===== src/rtl/cdr_pkg.sv =====
// cdr_pkg: shared widths and encodings for the bit clock recovery block
package cdr_pkg;
  localparam int CNT_LEN_DEF    = 32;
  localparam int STABLE_LEN_DEF = 8;
  localparam int GLITCH_W       = 16;
  typedef enum logic {MODE_HALF = 1'b0, MODE_FULL = 1'b1} mode_e;
endpackage


===== src/rtl/bit_clock_recovery_v2_if.sv =====
// bit_clock_recovery_v2_if: serial input, control keys and recovery results
// master drives signal/mode/invert_n/clear_n; slave (the recovery core) returns
// clk_rec, bit_period, locked, data_out, data_valid and glitch_cnt
interface bit_clock_recovery_v2_if import cdr_pkg::*; #(parameter int CNT_LEN = CNT_LEN_DEF);
  logic                signal, mode, invert_n, clear_n;
  logic                clk_rec, locked, data_out, data_valid;
  logic [CNT_LEN-1:0]  bit_period;
  logic [GLITCH_W-1:0] glitch_cnt;
  modport master (output signal, mode, invert_n, clear_n,
                  input  clk_rec, bit_period, locked, data_out, data_valid, glitch_cnt);
  modport slave  (input  signal, mode, invert_n, clear_n,
                  output clk_rec, bit_period, locked, data_out, data_valid, glitch_cnt);
endinterface


===== src/rtl/sig_edge_sync.sv =====
// sig_edge_sync: STAGES-deep synchroniser plus change detector
// clk/rst: clock and async active-high reset; din: asynchronous input
// sync_q: synchronised level; edge_det: sync_q differs from its previous value
// IDLE is the reset level of every flop, so idle-high keys report no edge out of reset
module sig_edge_sync #(
  parameter int   STAGES = 2,
  parameter logic IDLE   = 1'b0
) (
  input  logic clk,
  input  logic rst,
  input  logic din,
  output logic sync_q,
  output logic edge_det
);
  logic [STAGES-1:0] chain_q, chain_d;
  logic              prev_q;
  always_comb begin
    chain_d  = (chain_q << 1) | STAGES'(din);
    sync_q   = chain_q[STAGES-1];
    edge_det = sync_q != prev_q;
  end
  always_ff @(posedge clk or posedge rst)
    if (rst) begin
      chain_q <= {STAGES{IDLE}};
      prev_q  <= IDLE;
    end else begin
      chain_q <= chain_d;
      prev_q  <= sync_q;
    end
endmodule


===== src/rtl/bit_clock_recovery_v2.sv =====
// bit_clock_recovery_v2: min-interval bit period tracker with recovered clock and mid-bit sampler
// clk_300M/rst: base clock and async active-high reset
// bus (slave): signal/mode/invert_n/clear_n in; clk_rec, bit_period, locked,
// data_out, data_valid, glitch_cnt out
module bit_clock_recovery_v2 import cdr_pkg::*; #(
  parameter int CNT_LEN       = CNT_LEN_DEF,
  parameter int STABLE_LEN    = STABLE_LEN_DEF,
  parameter int SYNC_STAGES   = 2,
  parameter int MIN_PERIOD    = 4,
  parameter int INIT_PERIOD   = 801,
  parameter int LOCK_EDGES    = 16,
  parameter int TIMEOUT_SHIFT = 4
) (
  input logic clk_300M,
  input logic rst,
  bit_clock_recovery_v2_if.slave bus
);
  localparam int                 LW       = $clog2(LOCK_EDGES + 1);
  localparam logic [CNT_LEN-1:0] CNT_MAX  = '1;
  localparam logic [CNT_LEN-1:0] MIN_P    = CNT_LEN'(MIN_PERIOD);
  localparam logic [CNT_LEN-1:0] INIT_P   = CNT_LEN'(INIT_PERIOD);
  localparam logic [LW-1:0]      LOCK_MAX = LW'(LOCK_EDGES);
  logic                  sync_q, sig_edge, inv_lvl, inv_edge, clr_lvl, clr_edge;
  logic                  clr, glitch, valid, wrap;
  logic [CNT_LEN-1:0]    span, tmo_lim, half;
  logic [CNT_LEN-1:0]    interval_q, interval_d, bit_period_q, bit_period_d, bit_cnt_q, bit_cnt_d;
  logic [STABLE_LEN-1:0] stable_cnt_q, stable_cnt_d;
  logic [LW-1:0]         lock_cnt_q, lock_cnt_d;
  logic [GLITCH_W-1:0]   glitch_cnt_q, glitch_cnt_d;
  logic                  locked_q, locked_d, clk_rec_q, clk_rec_d, tgl_q, tgl_d;
  logic                  data_out_q, data_out_d, data_valid_q, data_valid_d, phase_inv_q, phase_inv_d;
  sig_edge_sync #(.STAGES(SYNC_STAGES), .IDLE(1'b0)) u_sig (
    .clk(clk_300M), .rst(rst), .din(bus.signal), .sync_q(sync_q), .edge_det(sig_edge));
  sig_edge_sync #(.STAGES(1), .IDLE(1'b1)) u_inv (
    .clk(clk_300M), .rst(rst), .din(bus.invert_n), .sync_q(inv_lvl), .edge_det(inv_edge));
  sig_edge_sync #(.STAGES(1), .IDLE(1'b1)) u_clr (
    .clk(clk_300M), .rst(rst), .din(bus.clear_n), .sync_q(clr_lvl), .edge_det(clr_edge));
  always_comb begin
    // interval_q holds elapsed cycles minus one, so span is the true edge-to-edge distance
    span         = (interval_q == CNT_MAX) ? interval_q : interval_q + 1'b1;
    tmo_lim      = ((bit_period_q >> (CNT_LEN - TIMEOUT_SHIFT)) != '0) ? CNT_MAX : bit_period_q << TIMEOUT_SHIFT;
    half         = bit_period_q >> 1;
    clr          = clr_edge & ~clr_lvl;
    glitch       = sig_edge & (span < MIN_P);
    valid        = sig_edge & ~glitch;
    wrap         = valid || (bit_cnt_q >= bit_period_q - 1'b1);
    interval_d   = valid ? '0 : span;
    bit_period_d = bit_period_q;
    stable_cnt_d = stable_cnt_q;
    lock_cnt_d   = lock_cnt_q;
    locked_d     = locked_q;
    if (valid && span < bit_period_q) begin
      bit_period_d = span;
      stable_cnt_d = '0;
      lock_cnt_d   = '0;
      locked_d     = 1'b0;
    end else if (valid) begin
      stable_cnt_d = stable_cnt_q + 1'b1;
      lock_cnt_d   = (lock_cnt_q == LOCK_MAX) ? lock_cnt_q : lock_cnt_q + 1'b1;
      // a long run of edges never shorter than the estimate lets the period creep up by one
      if (&stable_cnt_d) begin
        bit_period_d = (bit_period_q == CNT_MAX) ? bit_period_q : bit_period_q + 1'b1;
        stable_cnt_d = '0;
      end
      if (lock_cnt_d == LOCK_MAX) locked_d = 1'b1;
    end else if (span >= tmo_lim) begin
      locked_d   = 1'b0;
      lock_cnt_d = '0;
    end
    bit_cnt_d    = wrap ? '0 : bit_cnt_q + 1'b1;
    tgl_d        = tgl_q ^ wrap;
    clk_rec_d    = ((mode_e'(bus.mode) == MODE_FULL) ? tgl_d : (bit_cnt_d >= half)) ^ phase_inv_q;
    data_valid_d = locked_q && (bit_cnt_d == half);
    data_out_d   = data_valid_d ? sync_q : data_out_q;
    glitch_cnt_d = (glitch && !(&glitch_cnt_q)) ? glitch_cnt_q + 1'b1 : glitch_cnt_q;
    phase_inv_d  = phase_inv_q ^ (inv_edge & ~inv_lvl);
    // re-acquire restarts tracking but keeps the glitch tally and phase choice
    if (clr) begin
      interval_d   = '0;
      bit_period_d = INIT_P;
      stable_cnt_d = '0;
      lock_cnt_d   = '0;
      locked_d     = 1'b0;
      bit_cnt_d    = '0;
      tgl_d        = 1'b0;
      clk_rec_d    = 1'b0;
      data_valid_d = 1'b0;
      data_out_d   = 1'b0;
    end
  end
  always_ff @(posedge clk_300M or posedge rst)
    if (rst) begin
      interval_q   <= '0;
      bit_period_q <= INIT_P;
      bit_cnt_q    <= '0;
      stable_cnt_q <= '0;
      lock_cnt_q   <= '0;
      glitch_cnt_q <= '0;
      locked_q     <= 1'b0;
      clk_rec_q    <= 1'b0;
      tgl_q        <= 1'b0;
      data_out_q   <= 1'b0;
      data_valid_q <= 1'b0;
      phase_inv_q  <= 1'b0;
    end else begin
      interval_q   <= interval_d;
      bit_period_q <= bit_period_d;
      bit_cnt_q    <= bit_cnt_d;
      stable_cnt_q <= stable_cnt_d;
      lock_cnt_q   <= lock_cnt_d;
      glitch_cnt_q <= glitch_cnt_d;
      locked_q     <= locked_d;
      clk_rec_q    <= clk_rec_d;
      tgl_q        <= tgl_d;
      data_out_q   <= data_out_d;
      data_valid_q <= data_valid_d;
      phase_inv_q  <= phase_inv_d;
    end
  assign bus.clk_rec    = clk_rec_q;
  assign bus.bit_period = bit_period_q;
  assign bus.locked     = locked_q;
  assign bus.data_out   = data_out_q;
  assign bus.data_valid = data_valid_q;
  assign bus.glitch_cnt = glitch_cnt_q;
endmodule


===== src/flat_wrapper.sv =====
// flat-port wrapper written by rule: the top's interface ports become plain ports
module bit_clock_recovery_v2_flat import cdr_pkg::*;
#(
  parameter int CNT_LEN       = CNT_LEN_DEF,
  parameter int STABLE_LEN    = STABLE_LEN_DEF,
  parameter int SYNC_STAGES   = 2,
  parameter int MIN_PERIOD    = 4,
  parameter int INIT_PERIOD   = 801,
  parameter int LOCK_EDGES    = 16,
  parameter int TIMEOUT_SHIFT = 4
)
  (clk_300M, rst, bus_signal, bus_mode, bus_invert_n, bus_clear_n, bus_clk_rec, bus_bit_period, bus_locked, bus_data_out, bus_data_valid, bus_glitch_cnt);
  bit_clock_recovery_v2_if #(.CNT_LEN(CNT_LEN)) bus_i ();
  input logic clk_300M;
  input logic rst;
  input wire logic [$bits(bus_i.signal)-1:0] bus_signal;
  input wire logic [$bits(bus_i.mode)-1:0] bus_mode;
  input wire logic [$bits(bus_i.invert_n)-1:0] bus_invert_n;
  input wire logic [$bits(bus_i.clear_n)-1:0] bus_clear_n;
  output wire logic [$bits(bus_i.clk_rec)-1:0] bus_clk_rec;
  output wire logic [$bits(bus_i.bit_period)-1:0] bus_bit_period;
  output wire logic [$bits(bus_i.locked)-1:0] bus_locked;
  output wire logic [$bits(bus_i.data_out)-1:0] bus_data_out;
  output wire logic [$bits(bus_i.data_valid)-1:0] bus_data_valid;
  output wire logic [$bits(bus_i.glitch_cnt)-1:0] bus_glitch_cnt;
  assign bus_i.signal = bus_signal;
  assign bus_i.mode = bus_mode;
  assign bus_i.invert_n = bus_invert_n;
  assign bus_i.clear_n = bus_clear_n;
  assign bus_clk_rec = bus_i.clk_rec;
  assign bus_bit_period = bus_i.bit_period;
  assign bus_locked = bus_i.locked;
  assign bus_data_out = bus_i.data_out;
  assign bus_data_valid = bus_i.data_valid;
  assign bus_glitch_cnt = bus_i.glitch_cnt;
  bit_clock_recovery_v2 #(.CNT_LEN(CNT_LEN), .STABLE_LEN(STABLE_LEN), .SYNC_STAGES(SYNC_STAGES), .MIN_PERIOD(MIN_PERIOD), .INIT_PERIOD(INIT_PERIOD), .LOCK_EDGES(LOCK_EDGES), .TIMEOUT_SHIFT(TIMEOUT_SHIFT)) u_core (.clk_300M(clk_300M), .rst(rst), .bus(bus_i));
endmodule

===== config.mk =====
export PLATFORM = ihp-sg13g2
export DESIGN_NAME = bit_clock_recovery_v2_flat
export DESIGN_NICKNAME = d
export VERILOG_FILES = /design/src/rtl/cdr_pkg.sv /design/src/rtl/bit_clock_recovery_v2_if.sv /design/src/rtl/sig_edge_sync.sv /design/src/rtl/bit_clock_recovery_v2.sv /design/src/flat_wrapper.sv
export SDC_FILE = /design/constraint.sdc
export NUM_CORES = 1
export LEC_CHECK = 0
export ABC_AREA = 1
export BUFFER_PORTS_ARGS = -buffer_cell sg13g2_buf_2
export CAP_MARGIN = 25
export CORE_ASPECT_RATIO = 1.25
export CORE_MARGIN = 20
export CORE_UTILIZATION = 30
export DETAILED_ROUTE_END_ITERATION = 16
export GPL_ROUTABILITY_DRIVEN = 0
export PLACE_DENSITY_LB_ADDON = 0.25
export SLEW_MARGIN = 20
export SYNTH_ARGS = -nofsm -noshare
export SYNTH_HDL_FRONTEND = slang
export SYNTH_SLANG_ARGS = --single-unit
export TNS_END_PERCENT = 30

===== constraint.sdc =====
create_clock -name clk_300M -period 9.09 [get_ports clk_300M]
set_clock_uncertainty 0.05 [all_clocks]
set_input_delay 0.909 -clock clk_300M [delete_from_list [all_inputs] [get_ports clk_300M]]
set_output_delay 0.909 -clock clk_300M [all_outputs]
set_load 0.005 [all_outputs]

===== ihp-sg13g2_excerpts/config.mk =====
# Some lines of ihp-sg13g2/config.mk
# A value set with ?= is a default, which the design's own settings replace.
export DONT_USE_CELLS += \
sg13g2_lgcp_1 \
sg13g2_sighold \
sg13g2_slgcp_1 \
sg13g2_dfrbp_2
export IO_PLACER_V ?= Metal2
export IO_PLACER_H ?= Metal3
export CORE_MARGIN ?= 17.5
export PLACE_DENSITY ?= 0.65
export MIN_ROUTING_LAYER    ?= Metal2
export MAX_ROUTING_LAYER    ?= Metal5

===== ihp-sg13g2_excerpts/tech.lef =====
# Some lines of ihp-sg13g2/lef/sg13g2_tech.lef
LAYER Metal2
  TYPE ROUTING ;
  DIRECTION VERTICAL ;
  PITCH 0.48 ;
  WIDTH 0.20 ;
END Metal2
LAYER Metal3
  TYPE ROUTING ;
  DIRECTION HORIZONTAL ;
  PITCH 0.42 ;
  WIDTH 0.20 ;
END Metal3
LAYER Metal4
  TYPE ROUTING ;
  DIRECTION VERTICAL ;
  PITCH 0.48 ;
  WIDTH 0.20 ;
END Metal4
LAYER Metal5
  TYPE ROUTING ;
  DIRECTION HORIZONTAL ;
  PITCH 0.42 ;
  WIDTH 0.20 ;
END Metal5
# Some lines of ihp-sg13g2/lef/sg13g2_stdcell.lef
SITE CoreSite
  CLASS CORE ;
  SIZE 0.48 BY 3.78 ;
END CoreSite

===== ihp-sg13g2_excerpts/setRC.tcl =====
# Some lines of ihp-sg13g2/setRC.tcl
# kohm/um and pF/um, for estimates until the routed wires are extracted.
set_layer_rc -layer Metal2 -resistance 2.53519E-03 -capacitance 1.69121E-04
set_layer_rc -layer Metal3 -resistance 1.54329E-03 -capacitance 1.82832E-04
set_layer_rc -layer Metal4 -resistance 6.31424E-04 -capacitance 1.66454E-04
set_layer_rc -layer Metal5 -resistance 6.84051E-04 -capacitance 8.57431E-05
set_wire_rc -signal -resistance 2.07259E-03 -capacitance 1.73072E-04
set_wire_rc -clock -resistance 2.48603E-03 -capacitance 1.44812E-04

===== ihp-sg13g2_excerpts/cells.lib =====
/* An excerpt, not the whole library; the values are those that the flow read. It holds, for a
   selection of cell families, the type with the most total area after synthesis of the first run.
   Some cells of the worst setup path after synthesis of the first run are included. Some of that
   path's arcs have their delay table, with only the index points near the path's slews and loads.
   Everything else is left out. */
/* ihp-sg13g2/lib/sg13g2_stdcell_typ_1p20V_25C.lib */
library (sg13g2_stdcell_typ_1p20V_25C) {
  delay_model : table_lookup;
  capacitive_load_unit (1,pf);
  leakage_power_unit : "1pW";
  time_unit : "1ns";
  voltage_unit : "1V";
  input_threshold_pct_fall : 50;
  input_threshold_pct_rise : 50;
  nom_temperature : 25;
  nom_voltage : 1.2;
  output_threshold_pct_fall : 50;
  output_threshold_pct_rise : 50;
  slew_lower_threshold_pct_fall : 20;
  slew_lower_threshold_pct_rise : 20;
  slew_upper_threshold_pct_fall : 80;
  slew_upper_threshold_pct_rise : 80;
  operating_conditions (sg13g2_stdcell_typ_1p20V_25C) {
    process : 1;
    temperature : 25;
    voltage : 1.2;
  }
  lu_table_template (TIMING_DELAY_7x7ds1) {
    variable_1 : input_net_transition;
    variable_2 : total_output_net_capacitance;
  }
  cell (sg13g2_buf_8) {
    area : 23.5872;
    pin (X) {
      direction : "output";
      function : "A";
      timing () {
        related_pin : "A";
        timing_sense : positive_unate;
        timing_type : combinational;
        cell_rise (TIMING_DELAY_7x7ds1) {
          index_1 ("0.0186, 0.0966");
          index_2 ("0.001, 0.1872, 0.312");
          values ( \
            "0.0558704, 0.128711, 0.172578", \
            "0.0936785, 0.167695, 0.211413" \
          );
        }
      }
    }
    pin (A) {
      direction : "input";
      capacitance : 0.00856578;
      rise_capacitance : 0.00870885;
      fall_capacitance : 0.00842272;
    }
  }
  cell (sg13g2_dfrbpq_1) {
    area : 48.9888;
    cell_leakage_power : 510.516;
    pin (Q) {
      direction : "output";
      function : "IQ";
    }
    pin (CLK) {
      direction : "input";
      capacitance : 0.00276968;
      rise_capacitance : 0.00296935;
      fall_capacitance : 0.00253673;
    }
    pin (D) {
      direction : "input";
      capacitance : 0.00141962;
      rise_capacitance : 0.00140953;
      fall_capacitance : 0.00142972;
    }
    pin (RESET_B) {
      direction : "input";
      capacitance : 0.00508666;
      rise_capacitance : 0.00509659;
      fall_capacitance : 0.00507838;
    }
    ff (IQ,IQN) {
      clear : "RESET_B'";
      clocked_on : "CLK";
      next_state : "D";
    }
  }
  cell (sg13g2_inv_8) {
    area : 18.144;
    pin (Y) {
      direction : "output";
      function : "!(A)";
      timing () {
        related_pin : "A";
        timing_sense : negative_unate;
        timing_type : combinational;
        cell_fall (TIMING_DELAY_7x7ds1) {
          index_1 ("0.0186, 0.0966");
          index_2 ("0.001, 0.1872");
          values ( \
            "0.0159371, 0.0723144", \
            "0.0310848, 0.117886" \
          );
        }
      }
    }
    pin (A) {
      direction : "input";
      capacitance : 0.0224507;
      rise_capacitance : 0.0228521;
      fall_capacitance : 0.0220493;
    }
  }
  cell (sg13g2_nand2_1) {
    area : 7.2576;
    cell_leakage_power : 81.2456;
    pin (Y) {
      direction : "output";
      function : "!(A*B)";
    }
    pin (A) {
      direction : "input";
      capacitance : 0.00288593;
      rise_capacitance : 0.00292764;
      fall_capacitance : 0.00284422;
    }
    pin (B) {
      direction : "input";
      capacitance : 0.00297812;
      rise_capacitance : 0.00309603;
      fall_capacitance : 0.0028602;
    }
  }
  cell (sg13g2_nand2_2) {
    area : 10.8864;
    pin (Y) {
      direction : "output";
      function : "!(A*B)";
      timing () {
        related_pin : "A";
        timing_sense : negative_unate;
        timing_type : combinational;
        cell_fall (TIMING_DELAY_7x7ds1) {
          index_1 ("0.0186, 0.0966, 0.174");
          index_2 ("0.001, 0.0468, 0.078");
          values ( \
            "0.027759, 0.128487, 0.194985", \
            "0.0486642, 0.169885, 0.237191", \
            "0.0604594, 0.205843, 0.277278" \
          );
        }
      }
    }
    pin (A) {
      direction : "input";
      capacitance : 0.00559162;
      rise_capacitance : 0.00568422;
      fall_capacitance : 0.00549903;
    }
    pin (B) {
      direction : "input";
      capacitance : 0.00571313;
      rise_capacitance : 0.00595231;
      fall_capacitance : 0.00547395;
    }
  }
  cell (sg13g2_nor2_1) {
    area : 7.2576;
    cell_leakage_power : 82.9235;
    pin (Y) {
      direction : "output";
      function : "!(A+B)";
    }
    pin (A) {
      direction : "input";
      capacitance : 0.00304068;
      rise_capacitance : 0.00301218;
      fall_capacitance : 0.00306918;
    }
    pin (B) {
      direction : "input";
      capacitance : 0.00291906;
      rise_capacitance : 0.00299277;
      fall_capacitance : 0.00284534;
    }
  }
  cell (sg13g2_nor2b_1) {
    area : 9.072;
    pin (Y) {
      direction : "output";
      function : "!(A+!B_N)";
      timing () {
        related_pin : "B_N";
        timing_sense : positive_unate;
        timing_type : combinational;
        cell_fall (TIMING_DELAY_7x7ds1) {
          index_1 ("0.0186, 0.0966");
          index_2 ("0.001, 0.0234");
          values ( \
            "0.0589287, 0.112919", \
            "0.0923238, 0.147495" \
          );
        }
      }
    }
    pin (A) {
      direction : "input";
      capacitance : 0.00292348;
      rise_capacitance : 0.00299738;
      fall_capacitance : 0.00284958;
    }
    pin (B_N) {
      direction : "input";
      capacitance : 0.00226593;
      rise_capacitance : 0.00229613;
      fall_capacitance : 0.00223574;
    }
  }
}

# Word level (Yosys, flattened, before mapping)
# Cells that the tools add are included.
[totals] elab_cells=96 in_bits=6 out_inout_bits=52 mem_count=0 latch_bits=0 ram_bits=0 regBits=138 rom_bits=0
[op_classes] n_shift=0 n_reduce_logical=14 eq_ne=10 addsub=7 bitwise=11 muxes=31 magnitude_cmp=5 div=0 multipliers=0
[op_table] op="32-bit two-way mux" n=11
[op_table] op="32-bit by 1-bit adder with 32-bit output, second input constant" n=3
[op_table] op="32-bit equality test, second input constant" n=2
[op_table] op="32-bit >= comparator" n=2
[op_table] op="32-bit by 31-bit equality test with 1-bit output" n=1
[op_table] op="32-bit by 31-bit >= comparator with 1-bit output" n=1
[op_table] op="32-bit by 3-bit less-than comparator with 1-bit output, second input constant" n=1
[op_table] op="32-bit less-than comparator" n=1
[op_table] op="8-bit two-way mux" n=4
[op_table] op="32-bit nonzero test" n=1
[op_table] op="32-bit by 1-bit subtractor with 32-bit output, second input constant" n=1
[op_table] op="5-bit two-way mux" n=5
[op_table] op="16-bit by 1-bit adder with 16-bit output, second input constant" n=1
[op_table] op="16-bit AND reduction" n=1
[op_table] op="1-bit two-way mux" n=11
[op_table] op="5-bit equality test, second input constant" n=2
[op_table] op="8-bit by 1-bit adder with 8-bit output, second input constant" n=1
[op_table] op="8-bit AND reduction" n=1
[op_table] op="3-bit nonzero test" n=2
[op_table] op="5-bit by 1-bit adder with 5-bit output, second input constant" n=1
[op_table] op="1-bit AND" n=4
[op_table] op="4-bit by 3-bit inequality test with 1-bit output, second input constant" n=1
[op_table] op="4-bit nonzero test" n=1
[op_table] op="1-bit logical AND" n=3
[op_table] op="10 further kinds" n=16

# Logic depth before layout (Yosys ltp)
# Gate-level depths: netlist of the first run.
[depth] depth_word=12 depth_mapped=51 ltp_nobuf=49

# Modules after synthesis
# A second synthesis of the first run with hierarchy kept.
[hier_totals] hier_cells=1690 area_unflattened_um2=20131.5
[by_module_without_submodules] module="bit_clock_recovery_v2" cells_each=1673 seq_area_each_um2=6417.5 n_inst=1 area_each_um2=19707.0
[by_module_without_submodules] module="sig_edge_sync (u_core.u_clr ...)" cells_each=6 seq_area_each_um2=98.0 n_inst=2 area_each_um2=128.8
[by_module_without_submodules] module="sig_edge_sync (u_core.u_sig)" cells_each=5 seq_area_each_um2=147.0 n_inst=1 area_each_um2=166.9

# Worst setup path before layout of the first run
# OpenSTA, ideal clock, no wires.
[synth_timing] path_kind="register -> register" from="register u_core.bit_period_q[1], in the netlist u_core.bus.bit_period[1]" to="register u_core.bit_period_q[8], in the netlist u_core.bus.bit_period[8]" n_path_buf=3 stages_incl_launch_ff=52 path_slack_ns=5.415 arrival_ns=3.505 period_less_slack_ns=3.675 setup_ns=0.119 t_required_ns=8.921 cell_sequence="dfrbpq_1 > buf_8 > inv_8 > nor2_2 > nand2_2 > nor2_2 > nand2_1 > nor2_1 > inv_1 > nor2_2 > inv_1 > nor2_2 > inv_1 > nor2_1 > inv_1 > nor2_1 > inv_1 > nor2_2 > (+16 left out) > nand2_1 > nor2_1 > nand2_1 > nor2_2 > nand2_1 > nor2_2 > nand2_2 > nor2_2 > nand2_1 > nor2_2 > nand2_1 > nor2_1 > nand3_1 > nor2b_1 > buf_8 > buf_8 > nand2_1 > nand2_1"
[synth_via] elab_chain_cells=6 elab_cells_between_ends=13 classes_between="add/sub: 1; order compare: 1; eq/ne: 2; mux: 5; reduce/logical: 4"
[synth_lines] element="start, declared" line_no="bit_clock_recovery_v2.sv:26" text="logic [CNT_LEN-1:0] interval_q, interval_d, bit_period_q, bit_period_d, bit_cnt_q, bit_cnt_d;"
[synth_lines] element="start signal, assigned" line_no="bit_clock_recovery_v2.sv:107" text="bit_period_q <= bit_period_d;"
[synth_lines] element="32-bit by 1-bit adder with 32-bit output" line_no="bit_clock_recovery_v2.sv:62" text="bit_period_d = (bit_period_q == CNT_MAX) ? bit_period_q : bit_period_q + 1'b1;"
[synth_lines] element="32-bit two-way mux" line_no="bit_clock_recovery_v2.sv:62"
[synth_lines] element="32-bit two-way mux" line_no="bit_clock_recovery_v2.sv:61" text="if (&stable_cnt_d) begin"
[synth_lines] element="32-bit two-way mux" line_no="bit_clock_recovery_v2.sv:57" text="end else if (valid) begin"
[synth_lines] element="32-bit two-way mux" line_no="bit_clock_recovery_v2.sv:52" text="if (valid && span < bit_period_q) begin"
[synth_lines] element="32-bit two-way mux" line_no="bit_clock_recovery_v2.sv:78" text="if (clr) begin"
# Several ways; a longest one is shown, not always the timed one. The select of a mux whose other input is x is not followed.
# A chain may end at the register's enable or synchronous reset.

# Worst setup path in the final report of the first run
[layout_timing] from="register u_core.bit_period_q[1], in the netlist u_core.bus.bit_period[1]" to="register u_core.data_out_q, in the netlist u_core.bus.data_out"
[layout_via] elab_chain_cells=7
[layout_lines] element="32-bit by 1-bit subtractor with 32-bit output" line_no="bit_clock_recovery_v2.sv:46" text="wrap = valid || (bit_cnt_q >= bit_period_q - 1'b1);"
[layout_lines] element="32-bit >= comparator" line_no="bit_clock_recovery_v2.sv:46"
[layout_lines] element="1-bit logical OR" line_no="bit_clock_recovery_v2.sv:46"
[layout_lines] element="32-bit two-way mux" line_no="bit_clock_recovery_v2.sv:70" text="bit_cnt_d = wrap ? '0 : bit_cnt_q + 1'b1;"
[layout_lines] element="32-bit by 31-bit equality test with 1-bit output (*)" line_no="bit_clock_recovery_v2.sv:73" text="data_valid_d = locked_q && (bit_cnt_d == half);"
[layout_lines] element="1-bit logical AND (*)" line_no="bit_clock_recovery_v2.sv:73"
[layout_lines] element="2-bit nonzero test (no line) (*)"
[layout_lines] element="end signal, assigned" line_no="bit_clock_recovery_v2.sv:115" text="data_out_q <= data_out_d;"
[layout_lines] element="end, declared" line_no="bit_clock_recovery_v2.sv:31" text="logic data_out_q, data_out_d, data_valid_q, data_valid_d, phase_inv_q, phase_inv_d;"
# Every way passes the cells marked *; elsewhere a longest branch is shown, timed or not.

# Use of the excerpt's cells after synthesis of the first run
[synth_cells_by_type] cell_type="dfrbpq_1" n=138 total_area_um2=6760.5
[synth_cells_by_type] cell_type="nand2_1" n=406 total_area_um2=2946.6
[synth_cells_by_type] cell_type="nor2_1" n=255 total_area_um2=1850.7
[synth_cells_by_type] cell_type="nor2b_1" n=43 total_area_um2=390.1
[synth_cells_by_type] cell_type="buf_8" n=12 total_area_um2=283.0
[synth_cells_by_type] cell_type="nand2_2" n=25 total_area_um2=272.2
[synth_cells_by_type] cell_type="inv_8" n=1 total_area_um2=18.1
[synth_cells_by_type] cell_type="types not in the excerpt (30)" n=753 total_area_um2=7372.6
[synth_cells_by_type] cell_type="all cells" n=1633 total_area_um2=19893.8

# Cell delays on the worst setup path before layout of the first run
# OpenSTA, ideal clock, no wires.
[synth_launch] path_kind="register -> register" launch_clock_arrival_ns=0.0000
[synth_arcs] cell_type="dfrbpq_1" pins="CLK->Q" edges="rise->rise" input_transition_ns=0.0000 fanout=2 load_cap_pF=0.0137 arc_delay_ns=0.1843
[synth_arcs] cell_type="buf_8" pins="A->X" edges="rise->rise" input_transition_ns=0.0659 fanout=7 load_cap_pF=0.0444 arc_delay_ns=0.0959
[synth_arcs] cell_type="inv_8" pins="A->Y" edges="rise->fall" input_transition_ns=0.0372 fanout=7 load_cap_pF=0.0256 arc_delay_ns=0.0280
[synth_arcs] cell_type="nor2_2" pins="B->Y" edges="fall->rise" input_transition_ns=0.0192 fanout=3 load_cap_pF=0.0143 arc_delay_ns=0.0717
[synth_arcs] cell_type="nand2_2" pins="A->Y" edges="rise->fall" input_transition_ns=0.0771 fanout=2 load_cap_pF=0.0105 arc_delay_ns=0.0676
[synth_arcs] cell_type="nor2_2" pins="B->Y" edges="fall->rise" input_transition_ns=0.0531 fanout=2 load_cap_pF=0.0080 arc_delay_ns=0.0634
[synth_arcs] cell_type="nand2_1" pins="A->Y" edges="rise->fall" input_transition_ns=0.0567 fanout=2 load_cap_pF=0.0079 arc_delay_ns=0.0731
[synth_arcs] cell_type="nor2_1" pins="B->Y" edges="fall->rise" input_transition_ns=0.0625 fanout=2 load_cap_pF=0.0080 arc_delay_ns=0.0921
[synth_arcs] cell_type="inv_1" pins="A->Y" edges="rise->fall" input_transition_ns=0.0906 fanout=1 load_cap_pF=0.0055 arc_delay_ns=0.0533
[synth_arcs] cell_type="nor2_2" pins="B->Y" edges="fall->rise" input_transition_ns=0.0367 fanout=2 load_cap_pF=0.0080 arc_delay_ns=0.0582
[synth_arcs] cell_type="inv_1" pins="A->Y" edges="rise->fall" input_transition_ns=0.0554 fanout=1 load_cap_pF=0.0055 arc_delay_ns=0.0421
[synth_arcs] cell_type="nor2_2" pins="B->Y" edges="fall->rise" input_transition_ns=0.0301 fanout=2 load_cap_pF=0.0080 arc_delay_ns=0.0561
[synth_arcs] cell_type="(+28 left out)"
[synth_arcs] cell_type="nand2_2" pins="A->Y" edges="rise->fall" input_transition_ns=0.0711 fanout=2 load_cap_pF=0.0105 arc_delay_ns=0.0656
[synth_arcs] cell_type="nor2_2" pins="B->Y" edges="fall->rise" input_transition_ns=0.0521 fanout=2 load_cap_pF=0.0080 arc_delay_ns=0.0631
[synth_arcs] cell_type="nand2_1" pins="A->Y" edges="rise->fall" input_transition_ns=0.0565 fanout=2 load_cap_pF=0.0105 arc_delay_ns=0.0851
[synth_arcs] cell_type="nor2_2" pins="B->Y" edges="fall->rise" input_transition_ns=0.0760 fanout=2 load_cap_pF=0.0080 arc_delay_ns=0.0707
[synth_arcs] cell_type="nand2_1" pins="A->Y" edges="rise->fall" input_transition_ns=0.0606 fanout=2 load_cap_pF=0.0079 arc_delay_ns=0.0745
[synth_arcs] cell_type="nor2_1" pins="B->Y" edges="fall->rise" input_transition_ns=0.0631 fanout=1 load_cap_pF=0.0031 arc_delay_ns=0.0617
[synth_arcs] cell_type="nand3_1" pins="B->Y" edges="rise->fall" input_transition_ns=0.0531 fanout=2 load_cap_pF=0.0051 arc_delay_ns=0.0901
[synth_arcs] cell_type="nor2b_1" pins="B_N->Y" edges="fall->fall" input_transition_ns=0.0696 fanout=1 load_cap_pF=0.0084 arc_delay_ns=0.0989
[synth_arcs] cell_type="buf_8" pins="A->X" edges="fall->fall" input_transition_ns=0.0409 fanout=5 load_cap_pF=0.0310 arc_delay_ns=0.0843
[synth_arcs] cell_type="buf_8" pins="A->X" edges="fall->fall" input_transition_ns=0.0278 fanout=10 load_cap_pF=0.0284 arc_delay_ns=0.0771
[synth_arcs] cell_type="nand2_1" pins="A->Y" edges="fall->rise" input_transition_ns=0.0265 fanout=1 load_cap_pF=0.0029 arc_delay_ns=0.0306
[synth_arcs] cell_type="nand2_1" pins="A->Y" edges="rise->fall" input_transition_ns=0.0321 fanout=1 load_cap_pF=0.0014 arc_delay_ns=0.0360
[synth_path_end] arrival_ns=3.5055 t_required_ns=8.9208 path_slack_ns=5.4154

==> results.sh, run 1 <==
export IMPL_outcome="complete, but fails checks"
export IMPL_violations="fanout limit"
export IMPL_crit_required_ns=9.20
export IMPL_dp_slack_ns=3.532
export IMPL_layout_min_cycle_time_ns=5.482
export IMPL_ys_warn_count=1
export IMPL_relSlewSlack=0.7777
export IMPL_numCtsBuffers=49
export IMPL_worst_setup_path_start_kind="flop"
export IMPL_ios=58
export IMPL_critPathBufInv=4
export IMPL_powerDensity_nw_per_um2=138.2
export IMPL_clock_path_buffers=3
export IMPL_critPathTopFamily="simple AND/OR/NAND/NOR gates"
export IMPL_slew_viol_final=0
export IMPL_synth_top_cell_by_area="dfrbpq_1"
export IMPL_synth_cell_types=37
export IMPL_cts_tree="done"
export IMPL_die_h_um=327.9
export IMPL_vias=10390
export IMPL_start_util=0.3052
export IMPL_finalHoldViolCount=0
export IMPL_crit_top_cell="nor2_1"
export IMPL_arrival_ns=5.59
export IMPL_drtIter0Drc=573
export IMPL_crit_slowest_cell="nand4_1"
export IMPL_vias_per_cell=5.893
export IMPL_netlist_area_um2=19890
export IMPL_grt_pass1_wl_mm=70.41
export IMPL_synth_area_leaders="dfrbpq_1 34%, nand2_1 15%, nor2_1 9.3%"
export IMPL_cts_setup_buffers=0
export IMPL_ys_flop_type="dfrbpq_1"
export IMPL_path_max_fanout=8
export IMPL_rsz0062_at_grt="false"
export IMPL_ant_nets=0
export IMPL_critPathMaxStageDelay_ns=0.34
export IMPL_clock_sinks=138
export IMPL_post_dp_hpwl_mm=36.04
export IMPL_fin_ws_ns=3.608
export IMPL_max_vdd_ir_drop_uv=3170
export IMPL_grtUsageTotal=0.06799
export IMPL_finalSetupViolations=0
export IMPL_drv_cap=0
export IMPL_critPathCaptureType="flop"
export IMPL_cts_max_level=5
export IMPL_die_area_um2=88650
export IMPL_grt_pass1_vias=10520
export IMPL_tightest_slew_ns=0.5575
export IMPL_rows=75
export IMPL_hold_path_class="flop to flop"
export IMPL_synth_nets=1639
export IMPL_routed_wl_mm=45.17
export IMPL_total_power_uw=3074
export IMPL_clock_latency_ns=0.29
export IMPL_cts_resized=0
export IMPL_placed_cell_area_um2=19970
export IMPL_grt_max_degree=17
export IMPL_path_clk_slew_ns=0.02
export IMPL_tap_cells=0
export IMPL_leakagePower_uw=2.774
export IMPL_antenna_cells=0
export IMPL_min_period_over_period=0.6031
export IMPL_netlist_instances=1633
export IMPL_nFillCells=4421
export IMPL_detail_route_wl_per_cell_um=25.62
export IMPL_cts_hold_buf=0
export IMPL_synthTopCellsByCount="406 x nand2_1, 255 x nor2_1, 181 x inv_1"
export IMPL_drive_above_1_share=0.1032
export IMPL_syn_avg_cell_area_um2=12.18
export IMPL_postLayoutCellArea_um2=22250
export IMPL_critical_path_class="flop to flop"
export IMPL_seq_area_frac_synth=0.3398
export IMPL_drv_fanout=1
export IMPL_fin_util=0.3413
export IMPL_root_buffer="buf_16"
export IMPL_antenna_found_initial=0
export IMPL_max_freq_mhz=182.4
export IMPL_place_port_buffers=57
export IMPL_ys_seq_elements=138
export IMPL_die_w_um=270.3
export IMPL_syn_to_final_growth_pct=11.83
export IMPL_dr_pass1_iters=5
export IMPL_nNetsFinal=1761
export IMPL_drc=0
export IMPL_synth_top_area_frac=0.3398
export IMPL_setup_tns_ns=0
export IMPL_core_um2=65180
export IMPL_yosysMostFrequentCell="nand2_1"
export IMPL_grt_overflow=0
==> sequential cells by signal, summed over array words and instances, names as in the netlist, 2 cells and up <==
signal	count
u_core.bus.glitch_cnt	16
u_core.interval_q	32
u_core.lock_cnt_q	5
u_core.stable_cnt_q	8
u_core.bit_cnt_q	32
u_core.bus.bit_period	32
u_core.u_sig.chain_q	2
==> stage by stage <==
stage / instances / hold WS, ns
finish: 1763 / 0.1447
global route: 1763 / 0.1656
CTS: 1763 / 0.1497
detailed placement: 1704 / 0.1342
global placement: 1704 / 0.1342
floorplan: 1633 / 0.1336
==> worst register-to-register path: cells and delay by family (launching register included) <==
| kind | cells | stage delay, ns |
|---|---|---|
| XOR/XNOR | 1 | 0.12 |
| AND/OR/NAND/NOR | 21 | 3.78 |
| buffers and inverters | 4 | 0.59 |
| AO/OA/AOI/OAI | 4 | 0.53 |
| flip-flops | 1 | 0.28 |
==> power breakdown <==
group	switching, uW	internal, uW
combinational	579	346
clock	281	783
sequential	104	979
total	963	2110
==> cells by family (layout without fill, tap and decap cells) <==
| group | after synthesis | after routing | synth area share |
|---|---|---|---|
| compound gates | 158 | 158 | 0.07555 |
| buf+inv | 260 | 390 | 0.1063 |
| simple gates | 964 | 964 | 0.3958 |
| xor+xnor | 113 | 113 | 0.08245 |
| flops | 138 | 138 | 0.3398 |
==> metal layers <==
metal	vias to the layer above	routed length, um	global-route usage
Metal3	181	19300	0.1059
Metal5	-	0	0
Metal1	5499	-	-
Metal2	4709	24710	0.1723
Metal4	0	1155	0.0007300
==> layout make-up <==
| class | count | area (um^2) | share of cell area |
|---|---|---|---|
| Multi-Input combinational cell | 1235 | 11020 | 0.4953 |
| Sequential cell | 138 | 6760 | 0.3039 |
| Clock buffer | 49 | 2223 | 0.09990 |
| Timing Repair Buffer | 142 | 1134 | 0.05097 |
| Inverter | 189 | 1058 | 0.04755 |
| Clock inverter | 10 | 54.43 | 0.002447 |
==> cells in the final DEF (no fill, tap or decap), types with 2 or more instances in the layout <==
| cell | netlist | routed |
|---|---|---|
| buf_16 | 4 | 49 |
| xor2_1 | 15 | 15 |
| nand4_1 | 18 | 18 |
| nor4_1 | 10 | 10 |
| nor4_2 | 2 | 2 |
| inv_1 | 181 | 191 |
| a221oi_1 | 2 | 2 |
| nor3_2 | 15 | 15 |
| nor3_1 | 43 | 43 |
| xnor2_1 | 98 | 98 |
| nand3_1 | 79 | 79 |
| and2_1 | 10 | 10 |
| buf_2 | 19 | 57 |
| nor2_1 | 255 | 255 |
| nand2_2 | 25 | 25 |
| inv_2 | 6 | 6 |
| nor2b_2 | 3 | 3 |
| and3_1 | 2 | 2 |
| a21oi_1 | 55 | 55 |
| nor2_2 | 22 | 22 |
| o21ai_1 | 70 | 70 |
| nand2_1 | 406 | 406 |
| a22oi_1 | 29 | 29 |
| a21o_1 | 2 | 2 |
| buf_1 | 14 | 85 |
| nand3b_1 | 8 | 8 |
| nand2b_1 | 20 | 20 |
| nor2b_1 | 43 | 43 |
| dfrbpq_1 | 138 | 138 |
==> worst paths after layout <==
path / startpoint / to / slack, ns / cells after the start
setup / recovery: u_core.bus.bit_period[1] / u_core.bus.data_out / 3.61 / 30
hold / removal: u_core.u_sig.chain_q[0] / u_core.u_sig.chain_q[1] / 0.14 / 0
setup reg to reg: u_core.bus.bit_period[1] / u_core.bus.data_out / 3.61 / 30
hold reg to reg: u_core.u_sig.chain_q[0] / u_core.u_sig.chain_q[1] / 0.14 / 0
max in group asynchronous: rst / u_core.bus.bit_period[14] / 7.22 / 5
min in group asynchronous: rst / u_core.bit_cnt_q[30] / 0.92 / 2
No activity file was read; power rests on OpenSTA's default activity.
==> run 2: changes to the inputs <==
clock period = 5.1 ns   (was 9.09 ns; I/O delays follow)
==> run 2 against run 1 <==
  * The flow still finishes with violations (fanout limit)
  * Clock power up 78%
  * Register-to-register slack worse by 3.1 ns
  * Setup slack worse by 3.1 ns
  * First-iteration DRC count down 17%
  * Non-clock buffer count up 24
  * Clock-buffer cell count unchanged
  * Flip-flop and latch count unchanged
  * Die area unchanged
  * Via count up 1.0%
  * Routed wire length up 0.71%
  * Global-route usage up 0.062 points
  * Final area up 0.99%
  * Critical path type unchanged
  * Critical endpoint is now u_core.bus.bit_period[11]
==> results.sh, run 2 (synthesis results as in run 1) <==
export IMPL_final_common_cell="nand2_1"
export IMPL_grt_overflow=0
export IMPL_slew_viol_final=0
export IMPL_path_clk_slew_ns=0.02
export IMPL_critPathCaptureType="flop"
export IMPL_drv_cap=0
export IMPL_worst_setup_path_start_kind="flop"
export IMPL_wl_metal2_mm=24.72
export IMPL_drive_above_1_share=0.1108
export IMPL_critical_path_class="flop to flop"
export IMPL_clock_sinks=138
export IMPL_core_um2=65180
export IMPL_nNetsFinal=1785
export IMPL_clock_path_buffers=3
export IMPL_cts_hold_buf=0
export IMPL_critPathMaxStageDelay_ns=0.22
export IMPL_dp_slack_ns=0.1287
export IMPL_drtIter0Drc=476
export IMPL_top_layer="Metal4"
export IMPL_crit_top_cell="nand2_1"
export IMPL_finalHoldViolCount=0
export IMPL_powerDensity_nw_per_um2=244.9
export IMPL_violations="fanout limit"
export IMPL_drv_fanout=1
export IMPL_postLayoutCellArea_um2=22470
export IMPL_cts_max_level=5
export IMPL_tightest_slew_ns=0.4146
export IMPL_clock_latency_ns=0.30
export IMPL_hold_path_class="flop to flop"
export IMPL_wl_metal3_mm=19.24
export IMPL_relSlewSlack=0.8347
export IMPL_antenna_cells=0
export IMPL_arrival_ns=4.72
export IMPL_numCtsBuffers=49
export IMPL_fin_ws_ns=0.4963
export IMPL_tap_cells=0
export IMPL_mostFrequentLayoutCells="406 x nand2_1, 255 x nor2_1, 190 x inv_1"
export IMPL_place_port_buffers=57
export IMPL_grt_pass1_wl_mm=70.96
export IMPL_placed_cell_area_um2=20120
export IMPL_die_w_um=270.3
export IMPL_max_vdd_ir_drop_uv=3732
export IMPL_syn_to_final_growth_pct=12.93
export IMPL_max_freq_mhz=217.2
export IMPL_crit_slowest_cell="nand4_1"
export IMPL_die_h_um=327.9
export IMPL_metal4_wirelength_mm=1.522
export IMPL_ios=58
export IMPL_detail_route_wl_per_cell_um=25.45
export IMPL_fin_util=0.3447
export IMPL_total_power_uw=5502
export IMPL_rows=75
export IMPL_cp_startpoint="u_core.interval_q[0]"
export IMPL_grt_pass1_vias=10700
export IMPL_post_dp_hpwl_mm=36.19
export IMPL_worstHoldStart="u_core.u_sig.chain_q[0]"
export IMPL_grt_max_degree=17
export IMPL_reg2reg_slack_ns=0.50
export IMPL_root_buffer="buf_16"
export IMPL_layout_min_cycle_time_ns=4.604
export IMPL_min_period_over_period=0.9027
export IMPL_leakagePower_uw=2.757
export IMPL_dr_pass1_iters=4
export IMPL_grtUsageTotal=0.06861
export IMPL_crit_required_ns=5.22
export IMPL_path_max_fanout=8
export IMPL_start_util=0.3052
export IMPL_vias=10500
export IMPL_vias_per_cell=5.874
export IMPL_r2r_start="u_core.interval_q[0]"
export IMPL_routed_wl_mm=45.49
export IMPL_finalSetupViolations=0
export IMPL_outcome="complete, but fails checks"
export IMPL_ant_nets=0
export IMPL_drc=0
export IMPL_antenna_found_initial=0
export IMPL_cts_tree="done"
export IMPL_die_area_um2=88650
==> run 2: changes by cell type in the layout (fill, tap and decap cells not counted), sizes merged <==
cell,change
buf,+24
==> run 2: path summary, 6_finish.rpt <==
check,cells after the start,to
max in group asynchronous,6,u_core.bit_cnt_q[15]
worst min-delay path,0,u_core.u_sig.chain_q[1]
min in group asynchronous,2,u_core.bit_cnt_q[30]
worst max-delay path,33,u_core.bus.bit_period[11]
worst max register to register,33,u_core.bus.bit_period[11]
worst min register to register,0,u_core.u_sig.chain_q[1]
==> run 2: layout make-up <==
cell class | count | area (um^2)
Sequential cell | 138 | 6762
Clock inverter | 10 | 54.43
Timing Repair Buffer | 166 | 1350
Multi-Input combinational cell | 1235 | 11020
Inverter | 189 | 1060
Clock buffer | 49 | 2223
Fill cell | 4438 | 42710
==> run 2: per-stage QoR <==
step | hold WS, ns | TNS [ns] | instances
2_1_floorplan | 0.1336 | 0 | 1633
3_3_place_gp | 0.1351 | 0 | 1722
3_5_place_dp | 0.1342 | 0 | 1722
4_1_cts | 0.1399 | 0 | 1781
5_1_grt | 0.1421 | -0.09991 | 1787
6_report | 0.1397 | 0 | 1787
==> run 2: routing by layer <==
layer   vias to the layer above  GRT usage
Metal3                      198     0.1056
Metal1                     5525          -
Metal5                        -          0
Metal4                        0   0.002823
Metal2                     4774     0.1734
==> run 2: repair_timing <==
item                                    CTS  global route
hold endpoints to repair                  0             0
resized for setup                         0             8
endpoints found under the setup margin    0            46
setup buffers                             0             6
==> run 2: critical path, delay by kind of cell, from the launching register on <==
family	cells	cell delay, ns
AND/OR/NAND/NOR	23	2.95
buffers and inverters	9	1.23
flip-flops	1	0.21
AO/OA/AOI/OAI	1	0.06
==> run 2: power breakdown <==
| group | total [uW] | switching (uW) | internal, uW |
|---|---|---|---|
| Sequential | 1930 | 185 | 1750 |
| Combinational | 1670 | 1050 | 628 |
| Clock | 1900 | 499 | 1400 |
| Total | 5500 | 1730 | 3770 |
==> run 3: changes to the inputs <==
GPL_TIMING_DRIVEN = 0   (was default)
==> run 3 against run 2 <==
  * The run still ends with fanout limit unresolved
  * Core utilization increased by 1.8 points
  * Fmax decreased by 3.4%
  * Global-route usage increased by 0.83 points
  * Flip-flop and latch count unchanged
  * Clock power about the same
  * Final cell count increased by 4.3%
  * Register-to-register slack got worse by 0.16 ns
  * Worst hold slack improved by 0.0020 ns
  * Non-clock buffer count increased by 77
==> results.sh, run 3 (synthesis results as in run 1) <==
export IMPL_die_w_um=270.3
export IMPL_worstHoldStart="u_core.u_sig.chain_q[0]"
export IMPL_core_um2=65180
export IMPL_layout_min_cycle_time_ns=4.765
export IMPL_die_area_um2=88650
export IMPL_rows=75
export IMPL_reg2reg_slack_ns=0.34
export IMPL_ant_nets=0
export IMPL_max_vdd_ir_drop_uv=8396
export IMPL_multiInputGateArea_um2=11040
export IMPL_holdPathEnd="u_core.u_sig.chain_q[1]"
export IMPL_vias_per_cell=5.993
export IMPL_tap_cells=0
export IMPL_drc=0
export IMPL_drive_above_1_share=0.1432
export IMPL_antenna_cells=0
export IMPL_vias=11170
export IMPL_crit_top_cell="nand2_1"
export IMPL_finalNonFillerCells=1864
export IMPL_clock_path_buffers=3
export IMPL_rr_worst_depth=40
export IMPL_max_freq_mhz=209.9
export IMPL_mostFrequentLayoutCells="404 x nand2_1, 254 x nor2_1, 190 x inv_1"
export IMPL_slew_viol_final=0
export IMPL_critical_path_class="flop to flop"
export IMPL_violations="fanout limit"
export IMPL_nNetsFinal=1862
export IMPL_detail_route_wl_per_cell_um=27.54
export IMPL_grt_max_degree=17
export IMPL_dp_slack_ns=-0.6648
export IMPL_finalHoldViolCount=0
export IMPL_path_clk_slew_ns=0.02
export IMPL_path_max_fanout=8
export IMPL_drv_fanout=1
export IMPL_drv_cap=0
export IMPL_relSlewSlack=0.8595
export IMPL_numCtsBuffers=49
export IMPL_clock_sinks=138
export IMPL_final_common_cell="nand2_1"
export IMPL_critPathMaxStageDelay_ns=0.21
export IMPL_worst_setup_path_start_kind="flop"
export IMPL_critPathCaptureType="flop"
export IMPL_finalSetupViolations=0
export IMPL_holdPathStages=0
export IMPL_arrival_ns=4.89
export IMPL_ios=58
export IMPL_outcome="complete, but fails checks"
export IMPL_post_dp_hpwl_mm=40.86
export IMPL_min_period_over_period=0.9343
export IMPL_cts_hold_buf=0
export IMPL_dp_cells=1757
export IMPL_r2r_start="u_core.interval_q[0]"
export IMPL_leakagePower_uw=2.706
export IMPL_hold_path_class="flop to flop"
export IMPL_die_h_um=327.9
export IMPL_place_port_buffers=57
export IMPL_grt_overflow=0
export IMPL_grtUsageTotal=0.07694
export IMPL_nFillCells=4377
export IMPL_tightest_slew_ns=0.3524
export IMPL_clock_latency_ns=0.30
export IMPL_powerDensity_nw_per_um2=243.1
export IMPL_r2r_end="u_core.bus.bit_period[11]"
export IMPL_seqCellArea_um2=6760
export IMPL_syn_to_final_growth_pct=18.82
export IMPL_drtIter0Drc=611
export IMPL_root_buffer="buf_16"
export IMPL_routed_wl_mm=51.33
export IMPL_cts_tree="done"
export IMPL_cts_max_level=5
export IMPL_crit_slowest_cell="dfrbpq_1"
export IMPL_grt_pass1_wl_mm=77.16
export IMPL_fin_ws_ns=0.3350
export IMPL_dr_pass1_iters=4
export IMPL_total_power_uw=5746
export IMPL_crit_required_ns=5.22
export IMPL_antenna_found_initial=0
export IMPL_start_util=0.3052
export IMPL_grt_pass1_vias=10990
==> run 3: cell count changes in the layout (fill, tap and decap cells not counted), sizes merged <==
| cell | delta |
|---|---|
| dlygate4sd2 | +1 |
| buf | +76 |
==> run 3: timing repair <==
item | 4_1_cts | 5_1_grt
resized for setup | 8 | 18
setup buffers | 8 | 40
endpoints found under the setup margin | 57 | 59
pin swaps | 6 | 18
hold endpoints to repair | 0 | 0
==> run 3: critical path, delay by kind of cell (launching register included) <==
| kind | cells | cell delay (ns) |
|---|---|---|
| buffers and inverters | 13 | 1.41 |
| DFF | 1 | 0.21 |
| and+or+nand+nor | 26 | 2.87 |
| AOI/OAI and AO/OA | 1 | 0.07 |
==> run 3: worst max-delay path by stage <==
stage,start,to,cells past startpoint
detailed placement,u_core.interval_q[0],u_core.bus.clk_rec,31
CTS,u_core.interval_q[0],u_core.bus.data_out,37
finish,u_core.interval_q[0],u_core.bus.bit_period[11],40
global route,u_core.interval_q[0],u_core.bus.data_out,36
global placement,u_core.interval_q[0],u_core.bus.data_out,33
floorplan,u_core.bus.bit_period[1],u_core.bus.bit_period[8],51
==> run 3: metrics by stage <==
step	cell area (um^2)	util	TNS, ns	hold WS (ns)
after global placement	20410	0.3132	0	0.1365
after global routing	23640	0.3627	-0.1930	0.1450
final	23640	0.3627	0	0.1417
after detailed placement	20900	0.3206	-17.82	0.1350
after CTS	23270	0.3570	0	0.1410
after floorplan	19890	-	0	0.1336
==> run 3: metal layers <==
metal | global-route usage | wire (um)
Metal5 | 0 | 0
Metal3 | 0.1175 | 21580
Metal4 | 0.004088 | 2430
Metal2 | 0.1947 | 27320
==> run 3: power by group <==
part,switching [uW],total (uW),internal (uW)
registers,85.6,1830,1740
logic,1230,2010,776
clock network,510,1910,1400
total,1830,5750,3920
==> run 3: area by class of cell <==
class,count,area share
timing repair buffer,172,0.06132
clock inverter,10,0.002303
sequential,138,0.2860
buffer,71,0.04475
multi-input combinational,1235,0.4668
clock buffer,49,0.09402
inverter,189,0.04482
